<file path="src/rtl/univ_shift_reg_n.sv">
// Parametrised universal shift register with load/shift/rotate/arith-shift modes
// and a self-timed burst-shift engine reporting busy/done.
//
// state | meaning
// IDLE  | accepts mode commands when en=1
// BUSY  | burst in progress, one shift per enabled edge, cnt counts down
// DONE  | single-cycle completion pulse, also accepts commands
module univ_shift_reg_n #(
   parameter int WIDTH = 8,
   parameter int LW    = $clog2(WIDTH+1)
) (
   input  logic             clk,
   input  logic             rst,
   input  logic             en,
   input  logic [2:0]       mode,
   input  logic [WIDTH-1:0] din,
   input  logic             sinl,
   input  logic             sinr,
   input  logic             dir,
   input  logic [LW-1:0]    burst_len,
   output logic [WIDTH-1:0] q,
   output logic             sout_l,
   output logic             sout_r,
   output logic             busy,
   output logic             done
);

   typedef enum logic [1:0] {IDLE, BUSY, DONE} state_t;

   localparam logic [LW-1:0] LEN_MAX = LW'(WIDTH);

   state_t           state, state_nx;
   logic [WIDTH-1:0] q_nx;
   logic [LW-1:0]    cnt, cnt_nx, len;
   logic             dir_r, dir_nx;

   assign len    = (burst_len > LEN_MAX) ? LEN_MAX : burst_len;
   assign sout_l = q[WIDTH-1];
   assign sout_r = q[0];
   assign busy   = (state == BUSY);
   assign done   = (state == DONE);

   always_ff @(posedge clk or posedge rst) begin
      if (rst) begin
         state <= IDLE;
         q     <= '0;
         cnt   <= '0;
         dir_r <= 1'b0;
      end else begin
         state <= state_nx;
         q     <= q_nx;
         cnt   <= cnt_nx;
         dir_r <= dir_nx;
      end
   end

   always_comb begin
      state_nx = state;
      q_nx     = q;
      cnt_nx   = cnt;
      dir_nx   = dir_r;
      if (state == BUSY) begin
         if (en) begin
            q_nx   = dir_r ? {q[WIDTH-2:0], sinl} : {sinr, q[WIDTH-1:1]};
            cnt_nx = cnt - LW'(1);
            if (cnt == LW'(1))
               state_nx = DONE;
         end
      end else begin
         // DONE falls back to IDLE unless a burst start below overrides it
         if (state == DONE)
            state_nx = IDLE;
         if (en) begin
            case (mode)
               3'b000: q_nx = din;
               3'b001: q_nx = {q[WIDTH-2:0], sinl};
               3'b010: q_nx = {sinr, q[WIDTH-1:1]};
               3'b011: q_nx = q;
               3'b100: q_nx = {q[WIDTH-2:0], q[WIDTH-1]};
               3'b101: q_nx = {q[0], q[WIDTH-1:1]};
               3'b110: q_nx = {q[WIDTH-1], q[WIDTH-1:1]};
               3'b111: begin
                  dir_nx   = dir;
                  cnt_nx   = len;
                  state_nx = (len == '0) ? DONE : BUSY;
               end
            endcase
         end
      end
   end

endmodule

</file>
<file path="config.mk">
export PLATFORM = ihp-sg13g2
export DESIGN_NAME = univ_shift_reg_n
export DESIGN_NICKNAME = d
export VERILOG_FILES = /design/src/rtl/univ_shift_reg_n.sv
export SDC_FILE = /design/constraint.sdc
export NUM_CORES = 1
export LEC_CHECK = 0
export BUFFER_PORTS_ARGS = -buffer_cell sg13g2_buf_2
export CAP_MARGIN = 25
export CORE_MARGIN = 17
export CORE_UTILIZATION = 51
export CTS_BUF_LIST = sg13g2_buf_8
export CTS_CLUSTER_SIZE = 6
export DETAILED_ROUTE_END_ITERATION = 6
export HOLD_SLACK_MARGIN = 0.12
export MAX_ROUTING_LAYER = Metal4
export PLACE_DENSITY = 0.79
export SYNTH_ARGS = -nofsm -noshare
export SYNTH_HDL_FRONTEND = slang
export SYNTH_SLANG_ARGS = --single-unit
</file>
<file path="constraint.sdc">
create_clock -name clk -period 1 [get_ports clk]
set_input_delay 0.1 -clock clk [delete_from_list [all_inputs] [get_ports clk]]
set_output_delay 0.1 -clock clk [all_outputs]
set_load 0.005 [all_outputs]
</file>
==> reports/metrics.yaml, run 1 <==
reg2reg_slack_ps: 60
viasPerCell: 6.530
path_max_fanout: 7
antenna_found_initial: 0
syn_area_sq_mm: 0.002273
fmax_mhz: 1067
n_antenna_cell: 0
io_pins: 33
placed_area_sq_mm: 0.002664
period_share_pct: 93.73
period_minus_slack_ps: 937.3
first_global_vias: 1385
cp-start-kind: "register"
gp_congestion: 0.5951
cts_max_level: 2
die_x_um: 100.8
postSynthCellCount: 165
tapcell.inserted: 0
synth.yosys.warnings: 1
hold_viol: 0
drt_wl_total_mm: 5.191
numPortBuffers: 32
fanout_violations: 0
drc: 0
drtPass1Iterations: 4
synthFlopType: "dfrbpq_1"
wl_per_cell_um: 23.70
syn_to_final_growth_pct: 24.18
fin_nets: 241
cts_made_buffers: 5
ys_ff_latch: 15
avgSynthCellArea_sq_um: 13.78
skew_ps: 1.297
clk_path_buf_depth: 2
status: "complete, no violations"
drive_above_1_share_pct: 21.46
mostFrequentLayoutCells: "35 x buf_2, 22 x buf_1, 15 x o21ai_1, 15 x dfrbpq_1"
p_leak_nw: 108.7
drtIter0Drc: 124
stdcell_area_sq_mm: 0.002823
grt_max_degree: 9
tritoncts: "done"
path_class: "reg -> reg"
yosysSeqAreaShare_pct: 32.32
rsz0062_at_grt: "true"
cts-root-buf: "buf_8"
cts.clk_slew.worst_paths_ps: 20
setup_violations: 0
placementRows: 17
dieArea_sq_mm: 0.01015
clk_latency_ps: 140
drv_slew: 0
ys_types: 29
endpoint_kind: "register"
final_common_cell: "buf_2"
final_cells: 219
hpwl_mm: 4.142
grt_pass1_wl_mm: 8.294
syn_nets: 186
die_y_um: 100.8
worst-endpoint-required_ps: 1010
peakVddDrop_mv: 13.59
cts_sinks: 15
worst_slew_pin_slew_ps: 243.3
dpl.cell_count: 210
grt_remaining_overflow: 0
initial_core_util_pct: 53.41
grtUsageTotal_pct: 10.42
cp.arrival_ps: 940
p_per_area_mw_per_mm2: 1144
max-cap-violations: 0
hp-class: "in -> reg"
ant_nets: 0
via_count: 1430
core_sq_mm: 0.004257
timing.slew.headroom_pct: 90.30
[power by group]
group	switching (W)	total, W	internal (W)
Clock	0.000172	0.000542	0.000370
Sequential	0.000220	0.00143	0.00121
Combinational	0.000640	0.00126	0.000616
Total	0.00103	0.00323	0.00220
[critical path, stage by stage, from the launching register on]
cell and delay [ps]:
dfrbpq_1 170, nand2b_2 100, buf_1 170, nand3_1 150, a221oi_1 160, a221oi_1 60
[synth_stat cells, drive strengths merged, types with 2 or more instances]
cell type | count | area (sq um)
dfrbpq | 15 | 734.8
or3 | 7 | 88.91
nand3 | 2 | 18.14
nand2b | 6 | 59.88
or4 | 3 | 43.55
nand2 | 13 | 97.98
nand4 | 6 | 65.32
o21ai | 15 | 136.1
nor2 | 9 | 65.32
mux2 | 7 | 127.0
a221oi | 14 | 203.2
a21oi | 12 | 108.9
nor4 | 5 | 54.43
inv | 14 | 81.65
and3 | 5 | 63.50
and2 | 2 | 18.14
buf | 14 | 143.3
nor3 | 8 | 72.58
a22oi | 3 | 32.55
[routing by layer]
metal	global-route usage (%)	wire length (um)
Metal4	0.6477	324
Metal2	20.28	2785
Metal5	-	0
Metal3	10.36	2081
[state kept, by name (all words and copies together), names as in the netlist]
name and count:
q 8, state 2, cnt 4, dir_r 1
[worst paths after layout]
check / from / end / cells after the start
max in group asynchronous: rst / q[3]$_DFFE_PP0P_ / 3
hold reg to reg: cnt[3]$_DFFE_PP0P_ / cnt[3]$_DFFE_PP0P_ / 2
setup reg to reg: state[1]$_DFFE_PP0P_ / q[3]$_DFFE_PP0P_ / 5
setup / recovery: state[1]$_DFFE_PP0P_ / q[3]$_DFFE_PP0P_ / 5
min in group asynchronous: rst / cnt[2]$_DFFE_PP0P_ / 2
hold / removal: burst_len[0] / cnt[0]$_DFFE_PP0P_ / 3
[layout make-up]
| type | instances | area (sq um) |
|---|---|---|
| fillers | 216 | 1433 |
| clock buffers | 5 | 117.9 |
| inverters | 14 | 81.65 |
| clock inverters | 1 | 5.443 |
| repair buffers | 62 | 569.7 |
| multi-input cells | 122 | 1314 |
| flip-flops and latches | 15 | 734.8 |
[stage by stage]
step / hold WS, ps / power, W / setup TNS (ps) / setup slack (ps) / utilization, %
floorplan: 195.6 / 0.002183 / 0 / 50.50 / -
global placement: 260.7 / 0.002623 / 0 / 28.83 / 62.57
detailed placement: 265.5 / 0.002671 / 0 / 17.68 / 62.57
CTS: 139.2 / 0.003221 / 0 / 10.71 / 65.86
global route: 149.0 / 0.003442 / -36.31 / -26.03 / 66.33
finish: 145.3 / 0.003231 / 0 / 62.70 / 66.33
[logic make-up after synthesis]
kind of cell,synth area share (%)
buffers and inverters,9.897
muxes,5.587
xor gates and xnor gates,0.6385
AOI/OAI and AO/OA,21.70
and+or+nand+nor,29.85
DFF,32.32
[what timing repair did]
item / CTS / global route
setup buffers: 0 / 2
hold buffers: 1 / 0
setup endpoints to repair: 0 / 11
resized for setup: 0 / 2
hold endpoints to repair: 1 / 0
(Power assumes the default switching activity.)
==> inputs of run 2 (changes only) <==
Settings changed: CTS_CLUSTER_DIAMETER set to 30, SETUP_SLACK_MARGIN set to 0.15, SLEW_MARGIN set to 20.
==> run 2 against run 1 <==
Against the previous run:
- the flow now finishes with violations (setup timing)
- non-clock buffer count is 16 higher
- die area stayed put
- sequential share of layout area is 2.7 points lower
- worst setup slack worse by 68 ps
- clock skew is 4.9 ps higher
- critical path depth is 2 higher
- largest cell class unchanged
==> reports/metrics.yaml, run 2 (same netlist as run 1, synthesis figures left out) <==
crit_chain: "nand2b_2 -> inv_4 -> o21ai_1 -> buf_4 -> buf_2 -> nand2_1 -> nand4_1"  # was nand2b_2 -> buf_1 -> nand3_1 -> a221oi_1 -> a221oi_1
period_minus_slack_ps: 1005  # was 937.3 ps
die_x_um: 100.8  # unchanged
drc: 0  # unchanged
placementRows: 17  # unchanged
via_count: 1686  # was 1430
hold_viol: 0  # unchanged
wl_metal2_mm: 3.079  # was 2.785 mm
fmax_mhz: 994.6  # was 1067 MHz
cp-start-kind: "register"  # unchanged
path_class: "reg -> reg"  # unchanged
core_sq_mm: 0.004257  # unchanged
largest_reg_flops: 8  # unchanged
grt_pass1_wl_mm: 9.504  # was 8.294 mm
fillers: 190  # was 216
peakVddDrop_mv: 12.59  # was 13.59 mV
cts-root-buf: "buf_8"  # unchanged
cts_max_level: 2  # unchanged
tapcell.inserted: 0  # unchanged
io_pins: 33  # unchanged
drt_wl_total_mm: 6.257  # was 5.191 mm
grtUsageTotal_pct: 12.17  # was 10.42%
violations: "setup timing"
skew_ps: 6.215  # was 1.297 ps
cp_slowest_cell: "dfrbpq_1"  # unchanged
die_y_um: 100.8  # unchanged
status: "finished, violations left"  # was complete, no violations
largest-register: "q"  # unchanged
maxUsedRoutingLayer: "Metal4"  # unchanged
grt_max_degree: 9  # unchanged
fanout_violations: 0  # unchanged
largestRegisters: "q: 8 flops, cnt: 4 flops, state: 2 flops"  # unchanged
fin_nets: 257  # was 241
metal4_length_um: 842  # was 324 um
cts_sinks: 15  # unchanged
seq_area_sq_um: 734.8  # unchanged
hpwl_mm: 4.436  # was 4.142 mm
setup_violations: 1  # was 0
initial_core_util_pct: 53.41  # unchanged
final_common_cell: "buf_2"  # unchanged
drive_above_1_share_pct: 28.09  # was 21.46%
endpoint_kind: "register"  # unchanged
cts.clk_slew.worst_paths_ps: 30  # was 20 ps
final_cells: 235  # was 219
timing.slew.headroom_pct: 88.74  # was 90.30%
period_share_pct: 100.5  # was 93.73%
drtPass1Iterations: 5  # was 4
ant_nets: 0  # unchanged
worst_slew_pin_slew_ps: 282.2  # was 243.3 ps
p_leak_nw: 95.41  # was 108.7 nW
cts_made_buffers: 5  # unchanged
cp.arrival_ps: 1020  # was 940 ps
numPortBuffers: 32  # unchanged
p_per_area_mw_per_mm2: 1220  # was 1144 mW/mm^2
hold_ws_ps: 154.1  # was 145.3 ps
n_antenna_cell: 0  # unchanged
gp_congestion: 0.5943  # was 0.5951
setup_ws_ps: -5.449  # was 62.70 ps
syn_to_final_growth_pct: 38.79  # was 24.18%
drtIter0Drc: 224  # was 124
max-cap-violations: 0  # unchanged
rsz0062_at_grt: "true"  # unchanged
drv_slew: 0  # unchanged
route.metal3.wl_mm: 2.334  # was 2.081 mm
tritoncts: "done"  # unchanged
viasPerCell: 7.174  # was 6.530
worst-endpoint-required_ps: 1010  # about the same
grt_remaining_overflow: 0  # unchanged
place_ws_ps: -32.35  # was 17.68 ps
antenna_found_initial: 0  # unchanged
path_max_fanout: 8  # was 7
dpl.cell_count: 214  # was 210
clk_path_buf_depth: 2  # unchanged
tns_ps: -5.449  # was 0 ps
wl_per_cell_um: 26.63  # was 23.70 um
dieArea_sq_mm: 0.01015  # unchanged
slowest_delay_ps: 180  # was 170 ps
multi_input_area_sq_mm: 0.001341  # was 0.001314 sq mm
hp-class: "in -> reg"  # unchanged
clk_latency_ps: 140  # about the same
mostFrequentLayoutCells: "39 x buf_2, 25 x buf_1, 15 x o21ai_1, 15 x dfrbpq_1"  # was 35 x buf_2, 22 x buf_1, 15 x o21ai_1, 15 x dfrbpq_1
first_global_vias: 1496  # was 1385
run 2: cell count changes in the layout (fill, tap and decap cells not counted), sizes merged:
| cell | previous run | this run |
|---|---|---|
| buf | 66 | 82 |
run 2: critical path: cells and delay by family (launching register included):
family          cells  cell delay, ps
flops               1             180
simple gates        3             200
buf+inv             3             310
compound gates      1             170
run 2: power breakdown:
part           switching (W)  internal (W)  total (W)
combinational       0.000809       0.00104    0.00185
clock               0.000191      0.000370   0.000561
sequential          0.000226       0.00121    0.00144
total                0.00123       0.00262    0.00385
run 2: what timing repair did:
item | in CTS | in global routing
gates cloned | 0 | 0
gates resized for setup | 17 | 14
hold buffers | 1 | 0
endpoints found under the setup margin | 16 | 16
pin swaps | 9 | 16
setup buffers | 7 | 7
hold endpoints to repair | 1 | 0
run 2: path summary, 6_finish.rpt:
check	start	end	slack, ps	cells after the start
hold reg to reg	cnt[3]$_DFFE_PP0P_	cnt[3]$_DFFE_PP0P_	320	2
setup / recovery	state[1]$_DFFE_PP0P_	q[1]$_DFFE_PP0P_	-5	7
max in group asynchronous	rst	q[1]$_DFFE_PP0P_	500	3
setup reg to reg	state[1]$_DFFE_PP0P_	q[1]$_DFFE_PP0P_	-5	7
hold / removal	burst_len[0]	cnt[0]$_DFFE_PP0P_	150	3
min in group asynchronous	rst	state[1]$_DFFE_PP0P_	370	2
run 2: metal layers:
layer   global-route usage [%]  up-vias
Metal5                       -        -
Metal4                  0.5481        0
Metal3                   11.94      160
Metal2                   24.12      760
Metal1                       -      766
run 2: stage by stage:
| step | power, W | utilization [%] | area [sq um] |
|---|---|---|---|
| after global placement | 0.002628 | 63.09 | 2685 |
| after global routing | 0.004063 | 74.13 | 3155 |
| final | 0.003849 | 74.13 | 3155 |
| after CTS | 0.003477 | 69.78 | 2970 |
| after floorplan | 0.002195 | - | 2279 |
| after detailed placement | 0.002679 | 63.09 | 2685 |
run 2: cell type report:
| type | instances | share of cell area, % |
|---|---|---|
| sequential | 15 | 23.29 |
| clock buffer | 5 | 3.738 |
| multi-input combinational | 122 | 42.50 |
| clock inverter | 1 | 0.1725 |
| inverter | 14 | 2.588 |
| timing repair buffer | 78 | 27.72 |
